File: config.mk
export PLATFORM = asap7
export DESIGN_NAME = apb3_rr_master_arb
export DESIGN_NICKNAME = d
export VERILOG_FILES = /design/src/rtl/apb3_rr_master_arb.sv
export SDC_FILE = /design/constraint.sdc
export NUM_CORES = 1
export LEC_CHECK = 0
export BUFFER_PORTS_ARGS = -buffer_cell BUFx2_ASAP7_75t_R
export CELL_PAD_IN_SITES_DETAIL_PLACEMENT = 0
export CELL_PAD_IN_SITES_GLOBAL_PLACEMENT = 2
export CORE_UTILIZATION = 31
export CORNER = TC
export DETAILED_ROUTE_END_ITERATION = 16
export PLACE_DENSITY = 0.91
export SYNTH_ARGS = -nofsm -noshare
export SYNTH_HDL_FRONTEND = slang
export SYNTH_SLANG_ARGS = --single-unit
File: constraint.sdc
# times in ps, capacitances in fF
create_clock -name PCLK -period 350 [get_ports PCLK]
set_clock_uncertainty 15 [all_clocks]
set_input_delay 70 -clock PCLK [delete_from_list [all_inputs] [get_ports PCLK]]
set_output_delay 70 -clock PCLK [all_outputs]
set_load 2 [all_outputs]
File: src/rtl/apb3_rr_master_arb.sv
// Two-client round-robin arbiter that sequences single APB3 transfers (SETUP/ACCESS) and
// aborts an ACCESS phase when PREADY stays low for TIMEOUT cycles.
module apb3_rr_master_arb #(
    parameter int unsigned ADDR_WIDTH = 24,
    parameter int unsigned DATA_WIDTH = 32,
    parameter int unsigned TIMEOUT    = 256
) (
    input  logic                  PCLK,
    input  logic                  PRESET,
    input  logic                  REQ0,
    input  logic                  WR0,
    input  logic [ADDR_WIDTH-1:0] ADDR0,
    input  logic [DATA_WIDTH-1:0] WDATA0,
    output logic                  ACK0,
    output logic [DATA_WIDTH-1:0] RDATA0,
    output logic                  ERR0,
    input  logic                  REQ1,
    input  logic                  WR1,
    input  logic [ADDR_WIDTH-1:0] ADDR1,
    input  logic [DATA_WIDTH-1:0] WDATA1,
    output logic                  ACK1,
    output logic [DATA_WIDTH-1:0] RDATA1,
    output logic                  ERR1,
    output logic                  GNT_ID,
    output logic                  PSEL,
    output logic                  PENABLE,
    output logic                  PWRITE,
    output logic [ADDR_WIDTH-1:0] PADDR,
    output logic [DATA_WIDTH-1:0] PWDATA,
    input  logic [DATA_WIDTH-1:0] PRDATA,
    input  logic                  PREADY,
    input  logic                  PSLVERR
);

    localparam int unsigned CntWidth = $clog2(TIMEOUT + 1);
    localparam logic [CntWidth-1:0] CntLast = CntWidth'(TIMEOUT - 1);

    typedef enum logic [1:0] {StIdle, StSetup, StAccess, StDone} state_e;

    state_e              state;
    logic                last_gnt;
    logic [CntWidth-1:0] wait_cnt;
    logic                any_req;
    logic                winner;
    logic                finish;
    logic                timed_out;
    logic                err_val;
    logic [DATA_WIDTH-1:0] rdata_val;

    always_comb begin
        any_req   = REQ0 | REQ1;
        // On a tie the client that did not win last time gets the bus.
        winner    = REQ1 & (~REQ0 | ~last_gnt);
        timed_out = ~PREADY & (wait_cnt == CntLast);
        finish    = PREADY | timed_out;
        err_val   = timed_out | PSLVERR;
        rdata_val = timed_out ? '0 : PRDATA;
    end

    always_ff @(posedge PCLK) begin
        if (PRESET) begin
            state    <= StIdle;
            last_gnt <= 1'b1;
            wait_cnt <= '0;
            GNT_ID   <= 1'b0;
            PSEL     <= 1'b0;
            PENABLE  <= 1'b0;
            PWRITE   <= 1'b0;
            PADDR    <= '0;
            PWDATA   <= '0;
            ACK0     <= 1'b0;
            ACK1     <= 1'b0;
            ERR0     <= 1'b0;
            ERR1     <= 1'b0;
            RDATA0   <= '0;
            RDATA1   <= '0;
        end else begin
            case (state)
                StIdle: begin
                    if (any_req) begin
                        PWRITE   <= winner ? WR1 : WR0;
                        PADDR    <= winner ? ADDR1 : ADDR0;
                        PWDATA   <= winner ? WDATA1 : WDATA0;
                        GNT_ID   <= winner;
                        last_gnt <= winner;
                        PSEL     <= 1'b1;
                        wait_cnt <= '0;
                        state    <= StSetup;
                    end
                end
                StSetup: begin
                    PENABLE <= 1'b1;
                    state   <= StAccess;
                end
                StAccess: begin
                    if (finish) begin
                        PSEL    <= 1'b0;
                        PENABLE <= 1'b0;
                        state   <= StDone;
                        if (GNT_ID) begin
                            ACK1 <= 1'b1;
                            ERR1 <= err_val;
                            if (!PWRITE) RDATA1 <= rdata_val;
                        end else begin
                            ACK0 <= 1'b1;
                            ERR0 <= err_val;
                            if (!PWRITE) RDATA0 <= rdata_val;
                        end
                    end else begin
                        wait_cnt <= wait_cnt + 1'b1;
                    end
                end
                StDone: begin
                    // ERR is only meaningful alongside ACK, so both drop together.
                    ACK0  <= 1'b0;
                    ACK1  <= 1'b0;
                    ERR0  <= 1'b0;
                    ERR1  <= 1'b0;
                    state <= StIdle;
                end
                default: state <= StIdle;
            endcase
        end
    end

endmodule

# [After elaboration in Yosys (flattened, before gate mapping)]
# Index checks and enable logic that the tools add are counted.
# W data, S select, Z words.
[word_totals] reg_bits=140 output_inout_bits=128 inputBits=152 wordCells=75
[op_classes] muxes=26 n_reduce_logical=13 bitwise=11 n_eq_ne=9 addsub=1
[op_table] cell="$mux W32" n=2
[op_table] cell="$mux W24" n=1
[op_table] cell="$mux W9" n=2
[op_table] cell="$pmux W9 S2" n=1
[op_table] cell="$pmux W1 S2" n=6
[op_table] cell="$reduce_and A3 Y1" n=4
[op_table] cell="$mux W1" n=11
[op_table] cell="$ne A2 B2 Y1 const B" n=5
[op_table] cell="$add A9 B1 Y9 const B" n=1
[op_table] cell="$eq A9 B8 Y1 const B" n=1
[op_table] cell="$pmux W2 S4" n=1
[op_table] cell="$reduce_and A4 Y1" n=2
[op_table] cell="$reduce_and A2 Y1" n=3
[op_table] cell="$reduce_bool A2 Y1" n=3
[op_table] cell="$not A1 Y1" n=5
[op_table] cell="$eq A2 B2 Y1 const B" n=2
[op_table] cell="$mux W2" n=2
[op_table] cell="$or A1 B1 Y1" n=4
[op_table] cell="$and A1 B1 Y1" n=2
[op_table] cell="$eq A2 B1 Y1 const B" n=1
[op_table] cell="$logic_not A2 Y1" n=1

# [Logic depth before layout (Yosys ltp)]
# Gate-level depths: netlist of the first run.
[logic_depth] word_depth=6 depth_mapped=8 mapped_depth_nobuf=5

# [Least setup slack after synthesis of the first run]
# Ideal clock, no wire load.
[synth_timing] kind="register -> register" startpoint="register wait_cnt[0]" endpoint="register RDATA1[10]" setup_slack_ps=23.3 n_path_buf=3 required_time_ps=314.8 stages_incl_launch_ff=9 t_arrival_ps=291.6 period_less_slack_ps=326.7 setup_ps=20.2 cell_sequence="DFFHQNx1 OR4x1 OR4x1 BUFx6f AO21x1 BUFx6f BUFx12f NAND2x1 AND3x2"
[synth_via] elab_chain_len=4 elab_cells_between_ends=5 cone_classes="1 x eq/ne; 1 x mux; 2 x bitwise; 1 x reduce/logical"
[synth_lines] item="start: declaration" line_no="42" source="logic [CntWidth-1:0] wait_cnt;"
[synth_lines] item="start signal: assignment" line_no="110" source="wait_cnt <= wait_cnt + 1'b1;"
[synth_lines] item="$eq A9 B8 Y1 *" line_no="54" source="timed_out = ~PREADY & (wait_cnt == CntLast);"
[synth_lines] item="$and A1 B1 Y1 *" line_no="54"
[synth_lines] item="$or A1 B1 Y1" line_no="55" source="finish = PREADY | timed_out;"
[synth_lines] item="$reduce_and A4 Y1 (no line)"
[synth_lines] item="end signal: assignment" line_no="103" source="if (!PWRITE) RDATA1 <= rdata_val;"
[synth_lines] item="end: declaration" line_no="22" source="output logic [DATA_WIDTH-1:0] RDATA1,"
# Every way passes the cells marked *; elsewhere a longest branch is shown, timed or not.
# A chain may end at the register's enable or synchronous reset.

# [Final worst setup path of the first run]
[layout_timing] startpoint="register wait_cnt[1]" endpoint="register RDATA1[2]"
# The elaborated chain is that of the path after synthesis.

==> results.json, run 1 <==
{
  "ff2ff_path_depth": 6,
  "via_per_inst": 6.17,
  "path_class": "flip-flop to flip-flop",
  "dp_hpwl_um": 1840,
  "drt_iter0_markers": 151,
  "clockRootBuffer": "BUFx4",
  "ys_warn_count": 1,
  "ys_seq_area_share_pct": 40.7,
  "drc": 0,
  "ios": 280,
  "core_area_um2": 319,
  "cts_num_sinks": 140,
  "dp.cells": 1197,
  "synth.ff_latch_count": 140,
  "via_count": 7584,
  "r2r-end": "RDATA1[2]$_SDFFE_PP0P_",
  "die_y_um": 20.0,
  "grt_max_degree": 62,
  "yosysTopAreaCellShare_pct": 40.7,
  "min_to": "state[1]$_SDFFE_PP0P_",
  "hold_depth": 2,
  "syn_avg_cell_area_um2": 0.121,
  "synth_flop_cell": "DFFHQNx1",
  "async_flop_share_pct": 0,
  "synth_area_leaders": "DFFHQNx1, AND2x2, OA211x2",
  "critical_path.max_stage_delay_ps": 61,
  "crit_chain": "OR4x1 > OR4x1 > AO21x2 > BUFx10 > NAND2x1 > AND3x2",
  "cpLargestDelayFamily": "simple AND/OR/NAND/NOR gates",
  "ctsResizeCount": 0,
  "htree_levels": 4,
  "cp-end-kind": "flip-flop",
  "cp.required_ps": 404,
  "gp_congestion": 0.550,
  "r2r-start": "wait_cnt[1]$_SDFFE_PP0P_",
  "crit_path_frequent_cell": "OR4x1",
  "worstMarginPinSlew_ps": 133,
  "period_needed_ps": 342,
  "pwr_density_cell_nw_per_um2": 11100,
  "synth_area_um2": 100,
  "slew_headroom_pct": 58.4,
  "finish.net_count": 1237,
  "path_buf_inv": 1,
  "max_cap_viol_count": 0,
  "grt_pass1_vias": 7277,
  "clk_path_buf_depth": 2,
  "overflow": 0,
  "setup_viol": 0,
  "drive_above_1_share_pct": 53.5,
  "ys_top_cells_by_count": "DFFHQNx1, INVx1, AND2x2, NAND2x1, AO21x1",
  "antenna_cells": 0,
  "portBuffers": 279,
  "drt.antenna.violating_nets": 0,
  "stdcell_count": 1230,
  "vdd_ir_drop_max_mv": 2.88,
  "rrSetupSlack_ps": 8,
  "drt_wl_total_um": 2490,
  "worst_setup_path_start_kind": "flip-flop",
  "period_share_pct": 97.6,
  "track_usage_pct": 7.54,
  "clk_latency_ps": 84,
  "area_growth_pct": 26.7,
  "ys_types": 27,
  "crit_slowest_cell": "DFFHQNx1",
  "grt_pass1_wl_um": 3890,
  "status": "completed",
  "syn-num-nets": 982,
  "clk_pin_slew_ps": 18,
  "drt-pass1-iter-count": 4,
  "critPathArrivalTime_ps": 396,
  "row_count": 66,
  "die-area_um2": 399,
  "hp-class": "input port to flip-flop",
  "worstPathMaxFanout": 50,
  "die_w_um": 20.0,
  "finalSetupTns_ps": 0,
  "clock.fmax_mhz": 2930,
  "min-delay-start": "PRESET",
  "p_leak_nw": 121,
  "rsz0062_at_grt": "no",
  "initial_core_util_pct": 31.4,
  "cts_tree": "done",
  "wire_per_inst_um": 2.03,
  "cts_inserted_buffers": 17,
  "finalHoldViolations": 0,
  "synth_area_leader_cell": "DFFHQNx1",
  "final_max_slew_viol_count": 0,
  "synth_cells": 830
}
==> final cells by class <==
class                   instances  area [µm²]
fillers                      1668         192
clock buffers                  22        5.09
inverters                     140        6.15
multi-input cells             487        46.5
flip-flops and latches        140        40.8
well taps                     132        3.85
clock inverters                10        2.07
repair buffers                299        22.7
==> per-layer routing <==
layer / track usage [%] / vias to the layer above / routed length (µm)
M7: 0 / - / 0
M6: 0 / 0 / 0
M5: 2.43 / 0 / 98
M4: 5.25 / 106 / 342
M3: 12.3 / 456 / 971
M2: 17.6 / 3843 / 1080
M1: - / 3179 / -
==> through the flow <==
step	cell area (µm²)	util [%]	power (mW)	worst slack (ps)	hold WS, ps
after floorplan	100	-	0.781	23.3	40.6
after global placement	120	37.5	0.867	22.8	42.8
after detailed placement	120	37.5	0.868	20.9	43.8
after CTS	127	39.8	1.42	14.2	0.590
after global routing	127	39.8	1.45	1.12	0.104
final	127	39.8	1.41	8.43	3.40
==> cells in the final DEF (no fill, tap or decap), drive strengths merged <==
master,n
OA21,10
BUF,321
OR2,2
AOI22,1
AND2,117
AO32,2
NAND2,71
AO221,2
NAND3,1
AND4,1
AOI211,3
NOR2,8
INV,146
DFFHQN,140
OR3,58
CKINVDC,4
AND3,66
AOI221,1
AO21,70
OA211,60
OAI21,2
AOI21,5
OR4,7
==> worst max path at each step <==
stage | end | slack (ps) | cells past startpoint | start
2_1_floorplan | RDATA1[10]$_SDFFE_PP0P_ | 23 | 8 | wait_cnt[0]$_SDFFE_PP0P_
3_3_place_gp | wait_cnt[3]$_SDFFE_PP0P_ | 23 | 6 | wait_cnt[1]$_SDFFE_PP0P_
3_5_place_dp | wait_cnt[3]$_SDFFE_PP0P_ | 21 | 6 | wait_cnt[1]$_SDFFE_PP0P_
4_1_cts | wait_cnt[3]$_SDFFE_PP0P_ | 14 | 6 | wait_cnt[1]$_SDFFE_PP0P_
5_1_grt | RDATA1[1]$_SDFFE_PP0P_ | 1 | 6 | wait_cnt[1]$_SDFFE_PP0P_
6_report | RDATA1[2]$_SDFFE_PP0P_ | 8 | 6 | wait_cnt[1]$_SDFFE_PP0P_
==> power by group <==
| group | leakage [nW] | switching [mW] | internal, mW |
|---|---|---|---|
| Clock | 9.40 | 0.231 | 0.331 |
| Sequential | 31.2 | 0.0168 | 0.536 |
| Combinational | 80.9 | 0.143 | 0.153 |
| Total | 121 | 0.391 | 1.02 |
==> kinds of logic (layout without fill, tap and decap cells) <==
group                  after synthesis  in the layout  share of synthesized area [%]
AND/OR/NAND/NOR                    331            331                           30.0
flip-flops                         140            140                           40.7
buffers and inverters              203            471                           13.0
AO/OA/AOI/OAI                      156            156                           16.3
==> sequential cells by signal (all words and copies together) (netlist names), 2 cells and up <==
name / count
PADDR: 24
PWDATA: 32
RDATA0: 32
RDATA1: 32
state: 2
wait_cnt: 9
==> worst register-to-register path, stage by stage, from the launching register on <==
cell,delay [ps]
DFFHQNx1,61
OR4x1,55
OR4x1,53
AO21x2,32
BUFx10,32
NAND2x1,49
AND3x2,30
==> what timing repair did <==
| item | 4_1_cts | 5_1_grt |
|---|---|---|
| setup buffers | 0 | 0 |
| hold endpoints to repair | 0 | 1 |
| hold buffers | 0 | 1 |
| endpoints found under the setup margin | 0 | 1 |
Power figures use the tool's default switching activity.
==> run 2, diff against run 1 <==
Settings changed: MAX_ROUTING_LAYER set to M5.
==> run 2 against run 1 <==
Against the previous run:
- first-iteration DRC count decreased by 8.6%
- non-clock buffer count decreased by 3
- sequential power about the same
- maximum frequency increased by 0.42%
- count of clock-buffer cells in the layout decreased by 1
==> results.json, run 2 (synthesis results as in run 1) <==
{
  "status": "completed",
  "intPower_mw": 0.975,
  "track_usage_pct": 9.78,
  "cp.required_ps": 403,
  "row_count": 66,
  "via_per_inst": 6.22,
  "die_w_um": 20.0,
  "grt_max_degree": 62,
  "dp.cells": 1195,
  "clk_path_buf_depth": 2,
  "place_ws_ps": 21.1,
  "drt_wl_total_um": 2500,
  "drive_above_1_share_pct": 53.3,
  "p_comb_share_pct": 22.0,
  "cts_num_sinks": 140,
  "grt_pass1_vias": 7326,
  "slew_headroom_pct": 56.7,
  "critical_path.max_stage_delay_ps": 59,
  "worstMarginPinSlew_ps": 139,
  "crit_chain": "OR4x1 > OR4x1 > AO21x2 > BUFx10 > NAND2x1 > AND3x2",
  "finalWorstSetupSlack_ps": 9.85,
  "clk_latency_ps": 83,
  "pwr_density_cell_nw_per_um2": 10700,
  "setup_viol": 0,
  "stdcell_count": 1226,
  "via_count": 7629,
  "final_core_util_pct": 39.1,
  "drc": 0,
  "grt_pass1_wl_um": 3840,
  "portBuffers": 279,
  "swShare_pct": 27.4,
  "multi_input_area_um2": 46.5,
  "fillers": 1642,
  "rsz0062_at_grt": "no",
  "drt_iter0_markers": 138,
  "final_max_slew_viol_count": 0,
  "clockRootBuffer": "BUFx4",
  "cp-end-kind": "flip-flop",
  "crit_slowest_cell": "DFFHQNx1",
  "wire_per_inst_um": 2.04,
  "antenna_cells": 0,
  "overflow": 0,
  "worstPathMaxFanout": 50,
  "path_class": "flip-flop to flip-flop",
  "clock.fmax_mhz": 2940,
  "ctsHoldBuffers": 0,
  "seq_power_share_pct": 41.2,
  "critPathArrivalTime_ps": 393,
  "layout_common_cells": "BUFx2, DFFHQNx1, INVx1, AND2x2, NAND2x1",
  "cts_inserted_buffers": 17,
  "ff_latch_area_um2": 40.8,
  "die_y_um": 20.0,
  "clkPwrFrac_pct": 36.8,
  "gp_congestion": 0.600,
  "hp-class": "input port to flip-flop",
  "crit_path_frequent_cell": "OR4x1",
  "finalHoldViolations": 0,
  "cts_setup_buffers": 0,
  "dp_hpwl_um": 1840,
  "drt.antenna.violating_nets": 0,
  "largestRegisters": "PWDATA x32, RDATA0 x32, RDATA1 x32",
  "p_leak_nw": 120,
  "period_needed_ps": 340,
  "max_cap_viol_count": 0,
  "wl_m4_um": 348,
  "cts_tree": "done",
  "ctsResizeCount": 0,
  "htree_levels": 4,
  "finalSetupTns_ps": 0,
  "placed_cell_area_um2": 120,
  "final_common_cell": "BUFx2",
  "clk_pin_slew_ps": 16,
  "drt-pass1-iter-count": 3,
  "area_growth_pct": 24.7,
  "die-area_um2": 399,
  "initial_core_util_pct": 31.4,
  "ios": 280,
  "m3_length_um": 965,
  "finish.net_count": 1234,
  "stdcell_area_um2": 125,
  "period_share_pct": 97.2,
  "switching_power_mw": 0.368,
  "core_area_um2": 319,
  "vdd_ir_drop_max_mv": 3.47,
  "drt-m2-wl_um": 1100,
  "worst_setup_path_start_kind": "flip-flop"
}
[run 2: layout make-up]
cell class	instances	share of cell area, %
multi-input cells	487	37.2
clock buffers	21	3.61
well taps	132	3.08
inverters	140	4.92
clock inverters	10	0.746
repair buffers	296	17.8
flip-flops and latches	140	32.6
[run 2: worst paths after layout]
kind	end	cells past startpoint	slack (ps)	startpoint
hold / removal	wait_cnt[7]$_SDFFE_PP0P_	3	5	PREADY
hold reg to reg	wait_cnt[6]$_SDFFE_PP0P_	1	44	wait_cnt[6]$_SDFFE_PP0P_
setup reg to reg	RDATA1[30]$_SDFFE_PP0P_	6	10	wait_cnt[1]$_SDFFE_PP0P_
setup / recovery	RDATA1[30]$_SDFFE_PP0P_	6	10	wait_cnt[1]$_SDFFE_PP0P_
[run 2: worst max-delay path, delay by kind of cell (launching register included)]
kind / cells / cell delay, ps
simple gates: 4 / 164
flops: 1 / 59
buf+inv: 1 / 30
compound gates: 1 / 32
[run 2: per-stage QoR]
stage | hold WS [ps] | power (mW)
4_1_cts | 1.52 | 1.36
6_report | 4.60 | 1.34
3_3_place_gp | 42.8 | 0.866
2_1_floorplan | 40.6 | 0.781
5_1_grt | 0.667 | 1.38
3_5_place_dp | 43.0 | 0.867
[run 2: routing by layer]
layer	track usage [%]	up-vias	share of wire, %
M7	-	-	0
M6	-	0	0
M5	2.22	0	3.7
M4	5.28	97	14
M3	12.0	490	39
M2	17.9	3870	44
M1	-	3172	-
[run 2: power by group through the flow]
stage,Combinational [mW],Clock [mW],Sequential (mW)
final,0.296,0.495,0.553
after global routing,0.312,0.517,0.554
after CTS,0.299,0.503,0.554
after detailed placement,0.298,0,0.569
after global placement,0.297,0,0.569
after floorplan,0.214,0,0.567
==> run 3, diff against run 2 <==
Settings changed: CORE_ASPECT_RATIO set to 0.6.
==> run 3 against run 2 <==
Against the previous run:
- count of clock-buffer cells in the layout up 4
- largest cell class unchanged
- highest routed layer unchanged
- combinational power about the same
- worst hold slack better by 6.5 ps
==> results.json, run 3 (synthesis results as in run 1) <==
{
  "status": "completed",
  "place_ws_ps": 16.6,
  "cpLargestDelayFamily": "simple AND/OR/NAND/NOR gates",
  "crit_chain": "OR4x1 > OR4x1 > OR2x2 > BUFx3 > AO21x1 > AND3x2",
  "cp.depth": 6,
  "grt_pass1_wl_um": 3920,
  "crit_path_frequent_cell": "OR4x1",
  "ctsHoldBuffers": 0,
  "clkPwrFrac_pct": 43.1,
  "finalHoldViolations": 0,
  "hold_depth": 3,
  "period_share_pct": 97.4,
  "ios": 280,
  "drt_iter0_markers": 152,
  "grt_max_degree": 57,
  "swShare_pct": 25.5,
  "final_core_util_pct": 39.9,
  "gp_congestion": 0.585,
  "cts_tree": "done",
  "rsz0062_at_grt": "no",
  "p_total_mw": 1.50,
  "drc": 0,
  "period_needed_ps": 341,
  "final_max_slew_viol_count": 0,
  "drt_wl_total_um": 2590,
  "crit_slowest_cell": "OR4x1",
  "final_common_cell": "BUFx2",
  "pwr_density_cell_nw_per_um2": 11800,
  "finalWorstSetupSlack_ps": 9.06,
  "portBuffers": 279,
  "ctsResizeCount": 0,
  "switching_power_mw": 0.383,
  "timing.hold.ws_ps": 11.1,
  "clk_path_buf_depth": 2,
  "die_y_um": 15.9,
  "slew_headroom_pct": 66.2,
  "clk_pin_slew_ps": 12,
  "setup_viol": 0,
  "p_leak_nw": 126,
  "via_per_inst": 6.49,
  "cts_setup_buffers": 0,
  "clockRootBuffer": "BUFx8",
  "critical_path.max_stage_delay_ps": 61,
  "die_w_um": 25.2,
  "row_count": 51,
  "via_count": 7820,
  "dp_hpwl_um": 1950,
  "worst_setup_path_start_kind": "flip-flop",
  "largestRegisters": "PWDATA x32, RDATA0 x32, RDATA1 x32",
  "core_area_um2": 319,
  "p_comb_share_pct": 19.9,
  "wire_per_inst_um": 2.15,
  "cp.required_ps": 405,
  "worstPathMaxFanout": 17,
  "cts_inserted_buffers": 17,
  "path_buf_inv": 1,
  "htree_levels": 4,
  "intPower_mw": 1.12,
  "vdd_ir_drop_max_mv": 3.19,
  "path_class": "flip-flop to flip-flop",
  "cts_num_sinks": 140,
  "ff2ff_path_depth": 6,
  "finalSetupTns_ps": 0,
  "drt-pass1-iter-count": 4,
  "clk_latency_ps": 81,
  "overflow": 0,
  "antenna_cells": 0,
  "drt.antenna.violating_nets": 0,
  "initial_core_util_pct": 31.4,
  "die-area_um2": 402,
  "area_growth_pct": 26.9,
  "worstMarginPinSlew_ps": 108,
  "track_usage_pct": 10.1,
  "finish.net_count": 1243,
  "hp-class": "input port to flip-flop",
  "seq_power_share_pct": 37.0,
  "cp-end-kind": "flip-flop",
  "critPathArrivalTime_ps": 396,
  "drive_above_1_share_pct": 53.7,
  "grt_pass1_vias": 7536,
  "max_cap_viol_count": 0,
  "layout_common_cells": "BUFx2, DFFHQNx1, INVx1, AND2x2, NAND2x1",
  "clock.fmax_mhz": 2930
}
==> run 3: changes by cell type in the layout (fill, tap and decap cells not counted), moves of 2 or more <==
cell,before,now
BUFx3,10,13
INVx5,4,2
BUFx16f,0,16
BUFx2,280,282
BUFx6f,6,12
BUFx10,18,3
==> run 3: cell type report <==
class,instances,area (µm²)
Timing Repair Buffer,305,23.4
Sequential cell,140,40.8
Clock buffer,25,6.93
Multi-Input combinational cell,487,46.5
Inverter,140,6.15
Tap cell,102,2.97
Fill cell,1595,192
Clock inverter,6,0.539
==> run 3: final timing paths <==
kind                            startpoint                  endpoint  slack (ps)
setup / recovery  wait_cnt[1]$_SDFFE_PP0P_    RDATA1[0]$_SDFFE_PP0P_           9
hold / removal                      PREADY  wait_cnt[7]$_SDFFE_PP0P_          11
setup reg to reg  wait_cnt[1]$_SDFFE_PP0P_    RDATA1[0]$_SDFFE_PP0P_           9
hold reg to reg   wait_cnt[6]$_SDFFE_PP0P_  wait_cnt[6]$_SDFFE_PP0P_          44
==> run 3: worst reg2reg max path: cells and delay by family, from the launching register on <==
family	cells	stage delay [ps]
AND/OR/NAND/NOR	4	182
AO/OA/AOI/OAI	1	33
buffers and inverters	1	45
flip-flops	1	58
==> run 3: per-layer routing <==
layer  share of wire (%)  vias to the layer above  global-route usage (%)  wire, µm
M1                     -                     3190                       -         -
M4                   9.7                      241                    4.24       252
M3                    39                      474                    12.7      1020
M7                     0                        -                       -         0
M2                    40                     3915                    17.3      1040
M6                     0                        0                       -         0
M5                    11                        0                    4.37       277
==> run 3: power groups by stage <==
| stage | logic [mW] | clock network (mW) | registers [mW] |
|---|---|---|---|
| 6_report | 0.299 | 0.648 | 0.556 |
| 5_1_grt | 0.316 | 0.672 | 0.558 |
| 4_1_cts | 0.303 | 0.657 | 0.557 |
| 3_5_place_dp | 0.301 | 0 | 0.569 |
| 3_3_place_gp | 0.301 | 0 | 0.569 |
| 2_1_floorplan | 0.214 | 0 | 0.567 |
==> run 3: through the flow <==
| step | instances | area, µm² |
|---|---|---|
| 5_1_grt | 1205 | 127 |
| 3_3_place_gp | 1174 | 120 |
| 3_5_place_dp | 1174 | 120 |
| 2_1_floorplan | 830 | 100 |
| 4_1_cts | 1205 | 127 |
| 6_report | 1205 | 127 |
